File: config.mk
export PLATFORM = asap7
export DESIGN_NAME = sw_fifo_base_reader
export DESIGN_NICKNAME = d
export VERILOG_FILES = /design/src/rtl/sw_seq_pkg.sv /design/src/rtl/sw_fifo_prefetch.sv /design/src/rtl/sw_fifo_base_reader.sv
export SDC_FILE = /design/constraint.sdc
export NUM_CORES = 1
export LEC_CHECK = 0
export ABC_AREA = 1
export BUFFER_PORTS_ARGS = -buffer_cell BUFx2_ASAP7_75t_R
export CORE_MARGIN = 1.5
export CORE_UTILIZATION = 45
export CORNER = BC
export CTS_BUF_LIST = BUFx2_ASAP7_75t_R
export CTS_CLUSTER_DIAMETER = 20
export DETAILED_ROUTE_END_ITERATION = 8
export GPL_TIMING_DRIVEN = 0
export MAX_ROUTING_LAYER = M5
export PLACE_DENSITY = 0.74
export SETUP_SLACK_MARGIN = 5.0
export SLEW_MARGIN = 40
export SYNTH_ARGS = -nofsm -noshare
export SYNTH_HDL_FRONTEND = slang
export SYNTH_SLANG_ARGS = --single-unit
File: constraint.sdc
# times in ps, capacitances in fF
create_clock -name clk -period 220 [get_ports clk]
set_input_delay 22 -clock clk [delete_from_list [all_inputs] [get_ports clk]]
set_output_delay 22 -clock clk [all_outputs]
set_load 0.5 [all_outputs]
File: src/rtl/sw_seq_pkg.sv
// Shared constants and types for the Smith-Waterman sequence FIFO word format.
package sw_seq_pkg;

  localparam int unsigned DATA_W = 18;
  localparam int unsigned PAY_W  = 16;
  localparam int unsigned BASE_W = 2;
  localparam int unsigned BPW    = PAY_W / BASE_W;
  localparam int unsigned LEN_W  = 16;
  localparam int unsigned CNT_W  = $clog2(BPW + 1);

  localparam logic [1:0] TAG_DATA = 2'b00;
  localparam logic [1:0] TAG_HEAD = 2'b01;

  typedef enum logic [1:0] {
    BASE_A = 2'd0,
    BASE_C = 2'd1,
    BASE_G = 2'd2,
    BASE_T = 2'd3
  } base_e;

  typedef enum logic {
    ST_IDLE = 1'b0,
    ST_SEQ  = 1'b1
  } state_e;

  function automatic logic [1:0] word_tag(input logic [DATA_W-1:0] w);
    return w[DATA_W-1 -: 2];
  endfunction

endpackage

File: src/rtl/sw_fifo_prefetch.sv
// One-word prefetch in front of a standard (non-FWFT) FIFO: at most one read in flight or one word held.
module sw_fifo_prefetch #(
  parameter int unsigned W = 18
) (
  input  logic         clk,
  input  logic         rst,
  input  logic         i_empty,
  input  logic [W-1:0] i_dout,
  input  logic         i_pop,
  output logic         o_rd_en,
  output logic         o_hold_valid,
  output logic [W-1:0] o_hold
);

  logic         r_rd_pend;
  logic         r_hold_valid;
  logic [W-1:0] r_hold;
  logic         w_rd_en;

  // Reset also masks the pop request so nothing leaves the FIFO while held in reset.
  assign w_rd_en = !rst && !i_empty && !r_rd_pend && !r_hold_valid;

  always_ff @(posedge clk) begin
    if (rst) begin
      r_rd_pend    <= 1'b0;
      r_hold_valid <= 1'b0;
      r_hold       <= '0;
    end else begin
      r_rd_pend <= w_rd_en;
      if (r_rd_pend) begin
        r_hold       <= i_dout;
        r_hold_valid <= 1'b1;
      end else if (i_pop) begin
        r_hold_valid <= 1'b0;
      end
    end
  end

  assign o_rd_en      = w_rd_en;
  assign o_hold_valid = r_hold_valid;
  assign o_hold       = r_hold;

endmodule

File: src/rtl/sw_fifo_base_reader.sv
// Decodes HEAD/DATA words from the sequence FIFO and streams 2-bit bases over valid/ready.
module sw_fifo_base_reader
  import sw_seq_pkg::*;
(
  input  logic              clk,
  input  logic              rst,
  input  logic [DATA_W-1:0] fifo_dout,
  input  logic              fifo_empty,
  output logic              fifo_rd_en,
  output logic [BASE_W-1:0] base_out,
  output logic              base_valid,
  input  logic              base_ready,
  output logic              base_first,
  output logic              base_last,
  output logic [LEN_W-1:0]  seq_len,
  output logic              err_tag
);

  state_e            r_state;
  logic [PAY_W-1:0]  r_shreg;
  logic [CNT_W-1:0]  r_cnt;
  logic [LEN_W-1:0]  r_remaining;
  logic [LEN_W-1:0]  r_seq_len;
  logic              r_first_pend;
  logic              r_err;

  logic              w_hold_valid;
  logic [DATA_W-1:0] w_hold;
  logic [1:0]        w_tag;
  logic [LEN_W-1:0]  w_len;
  logic              w_xfer;
  logic              w_done;
  logic              w_idle_dec;
  logic              w_load_ok;
  logic              w_pop;

  sw_fifo_prefetch #(.W(DATA_W)) u_prefetch (
    .clk          (clk),
    .rst          (rst),
    .i_empty      (fifo_empty),
    .i_dout       (fifo_dout),
    .i_pop        (w_pop),
    .o_rd_en      (fifo_rd_en),
    .o_hold_valid (w_hold_valid),
    .o_hold       (w_hold)
  );

  assign w_tag      = word_tag(w_hold);
  assign w_len      = LEN_W'(w_hold[PAY_W-1:0]);
  assign w_xfer     = base_valid && base_ready;
  assign w_done     = w_xfer && (r_remaining == LEN_W'(1));
  // A sequence finishing this cycle lets the held word be decoded as if already idle.
  assign w_idle_dec = (r_state == ST_IDLE) || w_done;
  assign w_load_ok  = (r_cnt == '0) || (w_xfer && (r_cnt == CNT_W'(1)));
  assign w_pop      = w_hold_valid && (w_idle_dec || (w_tag != TAG_DATA) || w_load_ok);

  always_ff @(posedge clk) begin
    if (rst) begin
      r_state      <= ST_IDLE;
      r_shreg      <= '0;
      r_cnt        <= '0;
      r_remaining  <= '0;
      r_seq_len    <= '0;
      r_first_pend <= 1'b0;
      r_err        <= 1'b0;
    end else begin
      r_err <= 1'b0;
      if (w_xfer) begin
        r_shreg      <= r_shreg >> BASE_W;
        r_cnt        <= r_cnt - CNT_W'(1);
        r_remaining  <= r_remaining - LEN_W'(1);
        r_first_pend <= 1'b0;
        if (w_done) begin
          r_cnt   <= '0;
          r_state <= ST_IDLE;
        end
      end
      if (w_hold_valid) begin
        if (w_tag == TAG_HEAD) begin
          // HEAD inside a live sequence aborts it, then starts afresh.
          if (!w_idle_dec) begin
            r_err <= 1'b1;
            r_cnt <= '0;
          end
          r_seq_len   <= w_len;
          r_remaining <= w_len;
          if (w_len != '0) begin
            r_first_pend <= 1'b1;
            r_state      <= ST_SEQ;
          end else begin
            r_first_pend <= 1'b0;
            r_state      <= ST_IDLE;
          end
        end else if (w_idle_dec || (w_tag != TAG_DATA)) begin
          r_err <= 1'b1;
        end else if (w_load_ok) begin
          r_shreg <= w_hold[PAY_W-1:0];
          r_cnt   <= CNT_W'(BPW);
        end
      end
    end
  end

  assign base_valid = (r_cnt != '0);
  assign base_out   = r_shreg[BASE_W-1:0];
  assign base_first = r_first_pend;
  assign base_last  = (r_remaining == LEN_W'(1));
  assign seq_len    = r_seq_len;
  assign err_tag    = r_err;

endmodule

Word level (Yosys, flattened, before mapping):

Index checks and enable logic that the tools add are counted.

* register bits after elaboration: 75
* output and inout port bits: 23
* bits of input ports: 22

* equality and inequality tests: 3
* add/sub/neg operators: 2
* muxes and demuxes: 28
* bitwise logic cells: 2
* reduce and logical (&&, ||, !) cells: 22

Operator list (number)
* 2-to-1 mux 16 bit: 8
* 2-to-1 mux 4 bit: 7
* equality test 16 x 1 -> 1 bit (second input constant): 1
* nonzero test 16 bit: 1
* subtractor 16 x 1 -> 16 bit (second input constant): 1
* 2-to-1 mux 1 bit: 13
* logical AND 1 bit: 7
* equality test 4 x 1 -> 1 bit (second input constant): 1
* zero test 1 bit: 4
* zero test 4 bit: 1
* logical OR 1 bit: 4
* nonzero test 2 bit: 2
* nonzero test 4 bit: 1
* subtractor 4 x 1 -> 4 bit (second input constant): 1
* equality test 2 x 1 -> 1 bit (second input constant): 1
* inverter 1 bit: 2
* AND reduction 2 bit: 1
* OR reduction 2 bit: 1

Logic depth before layout (Yosys ltp):

Gate-level depths: netlist of run 1.

* depth in word-level cells: 9
* depth in mapped cells: 11

Hierarchy:

A second synthesis of run 1 with hierarchy kept.

* cells, all modules: 525
* area total of the unflattened synthesis: 64.210 um2

Modules (own cells, without submodules)
* sw_fifo_base_reader: cells an instance 419, area an instance 49.659 um2, times used 1, seq. area each 16.038 um2
* sw_fifo_prefetch: cells an instance 106, area an instance 14.551 um2, times used 1, seq. area each 5.832 um2

Worst setup path before layout of run 1:

No wires, ideal clock.

* path type: reg-to-reg
* start: reg r_remaining[5]
* end: reg r_shreg[12]
* setup time: 13.9 ps
* slack: 14.3 ps
* buffers on the path: 1
* stages on the path, launching flop included: 11
* period minus slack after synthesis: 205.7 ps
* arrival time: 191.8 ps
* cells stage by stage: DFFHQNx1 -> NAND2x2 -> NOR2x2 -> NAND2x2 -> NOR2x2 -> AOI21x1 -> NAND3x2 -> BUFx6f -> NOR2x1 -> NOR2x1 -> AOI21x1

* longest elaborated chain between the ends: 7

RTL lines
* from (decl): line sw_fifo_base_reader.sv:22 `logic [LEN_W-1:0] r_remaining;`
* from (signal assigned): line sw_fifo_base_reader.sv:71 `r_remaining <= r_remaining - LEN_W'(1);`
* from (signal assigned): line sw_fifo_base_reader.sv:86 `r_remaining <= w_len;`
* equality test 16 x 1 -> 1 bit
* named net base_last: line sw_fifo_base_reader.sv:14 `output logic base_last,`
* logical AND 1 bit: line sw_fifo_base_reader.sv:51 `assign w_done = w_xfer && (r_remaining == LEN_W'(1));`
* logical OR 1 bit: line sw_fifo_base_reader.sv:53 `assign w_idle_dec = (r_state == ST_IDLE) || w_done;`
* logical OR 1 bit: line sw_fifo_base_reader.sv:94 `end else if (w_idle_dec || (w_tag != TAG_DATA)) begin`
* 2-to-1 mux 16 bit: line sw_fifo_base_reader.sv:94
* 2-to-1 mux 16 bit: line sw_fifo_base_reader.sv:79 `if (w_tag == TAG_HEAD) begin`
* 2-to-1 mux 16 bit: line sw_fifo_base_reader.sv:78 `if (w_hold_valid) begin`
* to (signal assigned): line sw_fifo_base_reader.sv:69 `r_shreg <= r_shreg >> BASE_W;`
* to (signal assigned): line sw_fifo_base_reader.sv:97 `r_shreg <= w_hold[PAY_W-1:0];`
* to (decl): line sw_fifo_base_reader.sv:20 `logic [PAY_W-1:0] r_shreg;`

The timed path passes the listed nets, and every way through them passes these cells.
A chain may end at the register's enable or synchronous reset.

Worst setup path in the final report of run 1:

* start: reg u_prefetch.r_hold_valid (netlist: u_prefetch.o_hold_valid)
* end: reg r_shreg[3]

* longest elaborated chain between the ends: 1

RTL lines
* from (decl): line sw_fifo_prefetch.sv:16 `logic r_hold_valid;`
* from (signal assigned): line sw_fifo_prefetch.sv:26 `r_hold_valid <= 1'b0;`
* from (signal assigned): line sw_fifo_prefetch.sv:32 `r_hold_valid <= 1'b1;`
* from (signal assigned): line sw_fifo_prefetch.sv:34 `r_hold_valid <= 1'b0;`
* 2-to-1 mux 16 bit: line sw_fifo_base_reader.sv:78

No other way between the ends.

==> flow_metrics.env, run 1 <==
export IMPL_clock_fmax_mhz=4690
export IMPL_dr_wl_m3_um=571
export IMPL_placed_area_um2=64.7
export IMPL_clk_latency_ps=48
export IMPL_worst_pin_slew_ps=62.4
export IMPL_path_depth=8
export IMPL_cp_startpoint="u_prefetch.o_hold_valid$_SDFFE_PP0P_"
export IMPL_r2r_end="r_shreg[3]$_SDFF_PP0_"
export IMPL_fp_row_count=42
export IMPL_viasPerCell=6.37
export IMPL_synth_avg_cell_area_um2=0.127
export IMPL_place_hpwl_um=882
export IMPL_outcome="complete, no violations"
export IMPL_synth_ff_type="DFFHQNx1"
export IMPL_cts_path_max_buffers=2
export IMPL_path_cells="INVx1, BUFx2, AND2x2, NAND3x2, BUFx6f, BUFx6f, NAND3x1, AOI21x1"
export IMPL_initial_core_util_pct=45.5
export IMPL_required_ps=257
export IMPL_diodes=0
export IMPL_slowest_stage="DFFHQNx1"
export IMPL_ant_nets=0
export IMPL_synth_area_um2=59.1
export IMPL_synth_top_area_share_pct=37.0
export IMPL_cts_tree="built"
export IMPL_worst_path_max_fanout=10
export IMPL_crit_type="register to register"
export IMPL_synthDistinctLibCells=28
export IMPL_grt_pass1_wl_um=1900
export IMPL_ir_worst_vdd_uv=10600
export IMPL_syn_num_nets=489
export IMPL_synth_commonest_cells="75 x DFFHQNx1, 67 x AOI21x1, 57 x INVx1, 57 x NAND2x1, 40 x NOR2x1"
export IMPL_layout_area_overhead_vs_synth_pct=16.7
export IMPL_die_x_um=14.5
export IMPL_synth_ff_latch_count=75
export IMPL_fillers=658
export IMPL_cpLargestDelayFamily="buffers and inverters"
export IMPL_grt_usage_pct=9.14
export IMPL_powerDensity_nw_per_um2=26800
export IMPL_worst_hold_slack_ps=2.87
export IMPL_post_place_cells=594
export IMPL_vias=4108
export IMPL_coreArea_um2=130
export IMPL_worstRegToRegCells=8
export IMPL_final_util_pct=53.1
export IMPL_die_area_um2=209
export IMPL_die_y_um=14.5
export IMPL_grt_pass1_vias=3856
export IMPL_drv_cap=0
export IMPL_fin_worst_skew_ps=4.48
export IMPL_dr_wl_m4_um=78
export IMPL_rr_startpoint="u_prefetch.o_hold_valid$_SDFFE_PP0P_"
export IMPL_ios=45
export IMPL_nNetsFinal=579
export IMPL_cp_arrival_ps=250
export IMPL_end_kind="register"
export IMPL_cts_inserted_buffers=9
export IMPL_design_area_um2=69.0
export IMPL_crit_buf_inv=4
export IMPL_rsz0062_at_grt="true"
export IMPL_drc=0
export IMPL_rrSetupSlack_ps=7
export IMPL_cp_endpoint="r_shreg[3]$_SDFF_PP0_"
export IMPL_grt_max_degree=13
export IMPL_routed_wl_um=1190
export IMPL_drtIter0Drc=77
export IMPL_clkSinkCount=75
export IMPL_fin_crit_sh_pct=97.0
export IMPL_h_tree_depth=3
export IMPL_numPortBuffers=43
export IMPL_netlist_instances=467
export IMPL_synth_async_reset_ratio_pct=0
export IMPL_m2_length_um=509
export IMPL_final_cells=645
export IMPL_finalSetupViolCount=0
export IMPL_path_common_cell="BUFx6f"
export IMPL_gp_congestion=0.566
export IMPL_relSlewSlack_pct=80.5
export IMPL_post_drt_wl_per_cell_um=1.84
export IMPL_synth_most_common_cell="DFFHQNx1"
export IMPL_layout_drive_gt1_share_pct=36.5
export IMPL_cpPeakStageDelay_ps=50
export IMPL_synth_seq_area_share_pct=37.0
export IMPL_synth_area_leader_cell="DFFHQNx1"
export IMPL_grt_ovfl_total=0
export IMPL_p_leak_nw=45.3
export IMPL_hold_class="input pin to register"
export IMPL_crit_path_start_kind="register"
export IMPL_final_hold_viol_count=0
export IMPL_finalPower_mw=1.85
export IMPL_firstDrtPassIters=5
export IMPL_ys_top_cells_by_area="DFFHQNx1 37%, AOI21x1 13%, NAND2x1 8.4%"
export IMPL_clockRootBuffer="BUFx2"
export IMPL_min_period_ps=213
export IMPL_slew_viol_final=0
export IMPL_yosysWarnings=1
export IMPL_clk_pin_slew_worst_paths_ps=29
-- sequential cells by signal, summed over array words and instances, names as in the netlist --
| register | count |
|---|---|
| r_remaining | 16 |
| r_cnt | 4 |
| u_prefetch.r_rd_pend | 1 |
| r_state | 1 |
| err_tag | 1 |
| r_shreg | 16 |
| u_prefetch.o_hold | 18 |
| u_prefetch.o_hold_valid | 1 |
| seq_len | 16 |
| base_first | 1 |
-- routing by layer --
metal	vias to the layer above	part of all wire, %	GRT usage (%)
M4	33	6.6	1.62
M5	0	2.3	2.07
M7	-	0	-
M2	2190	43	17.0
M3	189	48	13.5
M1	1696	-	-
M6	0	0	-
-- kinds of logic after synthesis --
logic type             share of synthesized area [%]
XOR/XNOR                                        1.63
flip-flops                                      37.0
AO/OA/AOI/OAI                                   25.6
buffers and inverters                           8.36
AND/OR/NAND/NOR                                 27.4
-- worst reg2reg max path, stage by stage, from the launching register on --
cell and delay (ps):
DFFHQNx1 50, INVx1 11, BUFx2 24, AND2x2 33, NAND3x2 28, BUFx6f 24, BUFx6f 15, NAND3x1 8
AOI21x1 9
-- stage by stage --
step / setup TNS [ps] / setup slack [ps]
floorplan: 0 / 14.3
global placement: -22.6 / -3.43
detailed placement: -29.6 / -4.43
CTS: 0 / 5.28
global route: -0.616 / -0.374
finish: 0 / 6.63
-- timing repair --
action	in CTS	in global routing
setup endpoints to repair	17	22
cloned	0	1
endpoints found under the hold margin	20	0
gates resized for setup	3	8
pin swaps	0	3
hold buffers	21	0
setup buffers	9	5
-- cell usage in the layout, fill, tap and decap left out, drive strengths merged --
| cell | n |
|---|---|
| OAI21 | 9 |
| AO21 | 22 |
| OA21 | 19 |
| NAND3 | 18 |
| XNOR2 | 2 |
| DFFHQN | 75 |
| AND2 | 11 |
| OR2 | 14 |
| OA22 | 1 |
| AOI21 | 67 |
| OA211 | 18 |
| NOR3 | 3 |
| AND3 | 7 |
| XOR2 | 4 |
| AOI211 | 1 |
| AND4 | 7 |
| NAND2 | 59 |
| NOR2 | 42 |
| BUF | 115 |
| OR4 | 1 |
| INV | 66 |
-- area by class of cell --
cell class,count,area (um^2),share of cell area (%)
multi-input combinational,305,32.4,47.0
inverter,60,2.70,3.91
timing repair buffer,79,6.09,8.83
tap,84,2.45,3.55
buffer,27,2.32,3.36
clock inverter,6,0.437,0.634
clock buffer,9,0.656,0.951
sequential,75,21.9,31.8
-- worst min path at each step --
stage | startpoint | end | slack (ps) | cells past startpoint
3_5_place_dp | fifo_empty | u_prefetch.r_rd_pend$_SDFF_PP0_ | 41 | 3
6_report | fifo_dout[15] | u_prefetch.o_hold[15]$_SDFFE_PP0P_ | 3 | 3
2_1_floorplan | fifo_empty | u_prefetch.r_rd_pend$_SDFF_PP0_ | 28 | 2
3_3_place_gp | fifo_empty | u_prefetch.r_rd_pend$_SDFF_PP0_ | 41 | 3
5_1_grt | fifo_dout[14] | u_prefetch.o_hold[14]$_SDFFE_PP0P_ | 0.1 | 3
4_1_cts | fifo_dout[14] | u_prefetch.o_hold[14]$_SDFFE_PP0P_ | 2 | 3
-- power by group --
| group | internal [mW] | switching (mW) | total (mW) |
|---|---|---|---|
| combinational | 0.393 | 0.505 | 0.899 |
| clock | 0.0688 | 0.190 | 0.258 |
| sequential | 0.624 | 0.0688 | 0.693 |
| total | 1.09 | 0.764 | 1.85 |
No activity file was read; power rests on OpenSTA's default activity.
==> run 2: changes to the inputs <==
Settings changed: CELL_PAD_IN_SITES_DETAIL_PLACEMENT set to 1, CELL_PAD_IN_SITES_GLOBAL_PLACEMENT set to 1, GPL_ROUTABILITY_DRIVEN set to 0, PLACE_DENSITY 0.74 to 0.88.
==> run 2 against run 1 <==
Die area unchanged. Wire length grew 20%. Cell area increased by 0.57%. Clock skew is 0.13 ps lower. Largest power group unchanged. Sequential share of layout area down 0.20 points. Global-route usage up 1.1 points.
==> flow_metrics.env, run 2 (synthesis results as in run 1) <==
export IMPL_fin_ws_ps=9.03
export IMPL_finalPower_mw=1.87
export IMPL_final_util_pct=53.4
export IMPL_hold_class="input pin to register"
export IMPL_worstRegToRegCells=11
export IMPL_outcome="complete, no violations"
export IMPL_slowest_stage="DFFHQNx2"
export IMPL_layout_area_overhead_vs_synth_pct=17.4
export IMPL_fin_worst_skew_ps=4.36
export IMPL_routed_wl_um=1420
export IMPL_r2r_end="r_shreg[5]$_SDFF_PP0_"
export IMPL_cpPeakStageDelay_ps=53
export IMPL_worst_hold_slack_ps=2.69
export IMPL_path_common_cell="NOR2x1"
export IMPL_rsz0062_at_grt="true"
export IMPL_ir_worst_vdd_uv=9640
export IMPL_layout_common_cells="94 x BUFx2, 72 x DFFHQNx1, 67 x AOI21x1"
export IMPL_fp_row_count=42
export IMPL_die_x_um=14.5
export IMPL_drv_cap=0
export IMPL_coreArea_um2=130
export IMPL_cts_path_max_buffers=2
export IMPL_ant_nets=0
export IMPL_slew_viol_final=0
export IMPL_viasPerCell=6.65
export IMPL_initial_core_util_pct=45.5
export IMPL_cts_inserted_buffers=9
export IMPL_largest_reg_flops=18
export IMPL_grt_pass1_wl_um=2120
export IMPL_fillers=902
export IMPL_grt_usage_pct=10.3
export IMPL_layout_drive_gt1_share_pct=36.9
export IMPL_grt_ovfl_total=0
export IMPL_diodes=0
export IMPL_die_y_um=14.5
export IMPL_vias=4323
export IMPL_min_period_ps=211
export IMPL_required_ps=256
export IMPL_h_tree_depth=3
export IMPL_finalSetupViolCount=0
export IMPL_cts_tree="built"
export IMPL_clk_pin_slew_worst_paths_ps=30
export IMPL_worstHoldStart="fifo_dout[6]"
export IMPL_crit_type="register to register"
export IMPL_drc=0
export IMPL_p_leak_nw=45.8
export IMPL_clock_fmax_mhz=4740
export IMPL_crit_path_start_kind="register"
export IMPL_cp_startpoint="r_remaining[0]$_SDFF_PP0_"
export IMPL_worst_path_max_fanout=10
export IMPL_numPortBuffers=43
export IMPL_rr_startpoint="r_remaining[0]$_SDFF_PP0_"
export IMPL_drtIter0Drc=85
export IMPL_cp_arrival_ps=247
export IMPL_final_hold_viol_count=0
export IMPL_min_path_cells=3
export IMPL_post_place_cells=594
export IMPL_grt_max_degree=13
export IMPL_ios=45
export IMPL_post_drt_wl_per_cell_um=2.19
export IMPL_firstDrtPassIters=4
export IMPL_place_hpwl_um=975
export IMPL_worst_pin_slew_ps=62.1
export IMPL_die_area_um2=209
export IMPL_grt_pass1_vias=4239
export IMPL_path_cells="INVx2, NAND2x1, NOR2x1, NAND2x1, NOR2x2, AOI21x1, NAND3x2, BUFx6f, NOR2x1, NOR2x1, AOI21x1"
export IMPL_hold_end="u_prefetch.o_hold[6]$_SDFFE_PP0P_"
export IMPL_dp_slack_ps=-3.26
export IMPL_final_cells=650
export IMPL_rrSetupSlack_ps=9
export IMPL_relSlewSlack_pct=80.6
export IMPL_nNetsFinal=584
export IMPL_clk_latency_ps=48
export IMPL_end_kind="register"
export IMPL_fin_crit_sh_pct=95.9
export IMPL_clkSinkCount=75
export IMPL_final_common_cell="BUFx2"
export IMPL_powerDensity_nw_per_um2=27000
export IMPL_clockRootBuffer="BUFx2"
run 2: timing repair:
item / in CTS / in global routing
resized for setup: 4 / 6
setup buffers: 8 / 11
pin swaps: 0 / 2
endpoints found under the setup margin: 19 / 19
endpoints found under the hold margin: 20 / 1
hold buffers: 21 / 1
run 2: cell type report:
cell class	count	area, um^2	area share [%]
multi-input combinational	305	32.4	46.7
clock buffer	10	0.729	1.05
tap	84	2.45	3.53
clock inverter	5	0.379	0.546
timing repair buffer	84	6.46	9.31
buffer	27	2.35	3.38
inverter	60	2.70	3.89
sequential	75	21.9	31.6
run 2: stage by stage:
| step | instance area (um^2) | TNS [ps] |
|---|---|---|
| after floorplan | 59.1 | 0 |
| after global placement | 64.7 | -11.3 |
| after detailed placement | 64.7 | -26.5 |
| after CTS | 68.1 | 0 |
| after global routing | 69.4 | 0 |
| final | 69.4 | 0 |
run 2: report_power, final:
group	switching, mW	internal, mW	leakage [nW]
sequential	0.0697	0.623	12.4
clock	0.193	0.0736	0.696
combinational	0.520	0.395	32.6
run 2: layer usage:
layer  wire length, um  GRT usage, %  part of all wire, %
M7                   0             -                    0
M2                 544          16.7                   38
M3                 744          16.7                   52
M4                  95          2.29                  6.7
M6                   0             -                    0
M5                  37          2.46                  2.6
run 2: worst max path at each step:
stage,end,slack (ps),cells past startpoint
3_5_place_dp,r_shreg[5]$_SDFF_PP0_,-3,10
2_1_floorplan,r_shreg[12]$_SDFF_PP0_,14,10
3_3_place_gp,r_shreg[5]$_SDFF_PP0_,-2,10
6_report,r_shreg[5]$_SDFF_PP0_,9,11
5_1_grt,r_shreg[3]$_SDFF_PP0_,3,11
4_1_cts,r_shreg[5]$_SDFF_PP0_,3,8
run 2: critical path: cells and delay by family, from the launching register on:
kind / cells / cell delay (ps)
buf+inv: 2 / 28
simple gates: 7 / 84
flops: 1 / 53
compound gates: 2 / 29
==> run 3: changes to the inputs <==
Settings changed: CTS_BUF_LIST BUFx2_ASAP7_75t_R to BUFx8_ASAP7_75t_R BUFx16f_ASAP7_75t_R.
==> run 3 against run 2 <==
Hold slack got worse by 1.2 ps. Critical path type unchanged. Register-to-register slack is essentially flat. Sequential power about the same. Cell area increased by 0.86%. Largest power group unchanged. Final cell count down 0.92%. Sequential share of layout area decreased by 0.27 points. Worst setup slack improved by 0.52 ps. Utilization grew 0.46 points.
==> flow_metrics.env, run 3 (synthesis results as in run 1) <==
export IMPL_diodes=0
export IMPL_grt_pass1_wl_um=2080
export IMPL_final_hold_viol_count=0
export IMPL_post_drt_wl_per_cell_um=2.09
export IMPL_design_area_um2=70.0
export IMPL_drtIter0Drc=65
export IMPL_clock_fmax_mhz=4750
export IMPL_firstDrtPassIters=4
export IMPL_clk_latency_ps=42
export IMPL_drv_cap=0
export IMPL_slew_viol_final=0
export IMPL_worst_path_max_fanout=10
export IMPL_end_kind="register"
export IMPL_final_common_cell="BUFx2"
export IMPL_powerDensity_nw_per_um2=29100
export IMPL_grt_pass1_vias=4141
export IMPL_relSlewSlack_pct=80.4
export IMPL_place_hpwl_um=975
export IMPL_largest_reg_flops=18
export IMPL_ios=45
export IMPL_seq_area_um2=21.9
export IMPL_grt_max_degree=13
export IMPL_coreArea_um2=130
export IMPL_clockRootBuffer="BUFx8"
export IMPL_nNetsFinal=578
export IMPL_layout_drive_gt1_share_pct=36.1
export IMPL_cts_path_max_buffers=2
export IMPL_busiest_layer="M2"
export IMPL_layout_common_cells="78 x BUFx2, 72 x DFFHQNx1, 67 x AOI21x1"
export IMPL_die_y_um=14.5
export IMPL_grtUsagem2_pct=16.5
export IMPL_rrSetupSlack_ps=10
export IMPL_clk_pin_slew_worst_paths_ps=12
export IMPL_min_period_ps=210
export IMPL_worst_hold_slack_ps=1.53
export IMPL_routed_wl_um=1350
export IMPL_final_cells=644
export IMPL_grtUsagem4_pct=2.42
export IMPL_p_leak_nw=46.8
export IMPL_fin_worst_skew_ps=2.80
export IMPL_clkSinkCount=75
export IMPL_placed_area_um2=64.7
export IMPL_fin_crit_sh_pct=95.7
export IMPL_vias=4270
export IMPL_required_ps=249
export IMPL_rsz0062_at_grt="false"
export IMPL_post_place_cells=594
export IMPL_viasPerCell=6.63
export IMPL_finalSetupViolCount=0
export IMPL_multi_input_area_um2=32.4
export IMPL_hold_class="input pin to register"
export IMPL_fillers=891
export IMPL_crit_path_start_kind="register"
export IMPL_worst_pin_slew_ps=62.6
export IMPL_dp_slack_ps=-3.26
export IMPL_drc=0
export IMPL_die_x_um=14.5
export IMPL_grt_usage_pct=10.1
export IMPL_layout_area_overhead_vs_synth_pct=18.4
export IMPL_die_area_um2=209
export IMPL_cp_arrival_ps=240
export IMPL_ir_worst_vdd_uv=11800
export IMPL_outcome="complete, no violations"
export IMPL_numPortBuffers=43
export IMPL_fp_row_count=42
export IMPL_fin_ws_ps=9.55
export IMPL_final_util_pct=53.9
export IMPL_grtUsagem3_pct=16.4
export IMPL_cts_inserted_buffers=9
export IMPL_cts_tree="built"
export IMPL_grt_ovfl_total=0
export IMPL_h_tree_depth=3
export IMPL_ant_nets=0
export IMPL_crit_type="register to register"
export IMPL_initial_core_util_pct=45.5
run 3: changes by cell type in the layout (fill, tap and decap cells not counted), sizes merged:
cell	delta
BUF	-6
run 3: metal layers:
metal | routed length (um) | share of wire [%]
M3 | 685 | 51
M6 | 0 | 0
M7 | 0 | 0
M2 | 534 | 40
M4 | 89 | 6.6
M5 | 39 | 2.9
run 3: per-stage QoR:
step                      total power, mW  TNS (ps)
after floorplan                      1.46         0
final                                2.04         0
after detailed placement             1.56     -26.5
after CTS                            2.00         0
after global routing                 2.09         0
after global placement               1.54     -11.3
run 3: worst paths after layout:
kind	cells past startpoint	startpoint	to
worst max-delay path	8	r_cnt[2]$_SDFF_PP0_	r_shreg[5]$_SDFF_PP0_
worst min-delay path	2	fifo_dout[0]	u_prefetch.o_hold[0]$_SDFFE_PP0P_
worst max register to register	8	r_cnt[2]$_SDFF_PP0_	r_shreg[5]$_SDFF_PP0_
worst min register to register	2	seq_len[13]$_SDFFE_PP0P_	seq_len[13]$_SDFFE_PP0P_
run 3: critical path, cell delays in order (launching register included):
cell      delay [ps]
DFFHQNx1          44
AND3x1            22
AOI21x1           25
BUFx3             29
BUFx3             28
NAND2x1           11
AOI21x1           13
NOR2x1            12
AOI21x1           10
run 3: area by class of cell:
| cell class | instances | share of cell area (%) |
|---|---|---|
| plain buffers | 27 | 3.31 |
| clock buffers | 10 | 2.50 |
| clock inverters | 5 | 0.521 |
| inverters | 60 | 3.85 |
| multi-input cells | 305 | 46.3 |
| flip-flops and latches | 75 | 31.3 |
| well taps | 84 | 3.50 |
| repair buffers | 78 | 8.69 |
run 3: what timing repair did:
action | CTS | global route
gates cloned | 0 | 0
setup buffers | 7 | 12
pin swaps | 0 | 1
endpoints found under the hold margin | 8 | 8
gates resized for setup | 3 | 6
hold buffers | 8 | 8
endpoints found under the setup margin | 15 | 19
run 3: where the power goes:
part	switching, mW	internal (mW)
clock	0.199	0.216
sequential	0.0687	0.628
combinational	0.525	0.400
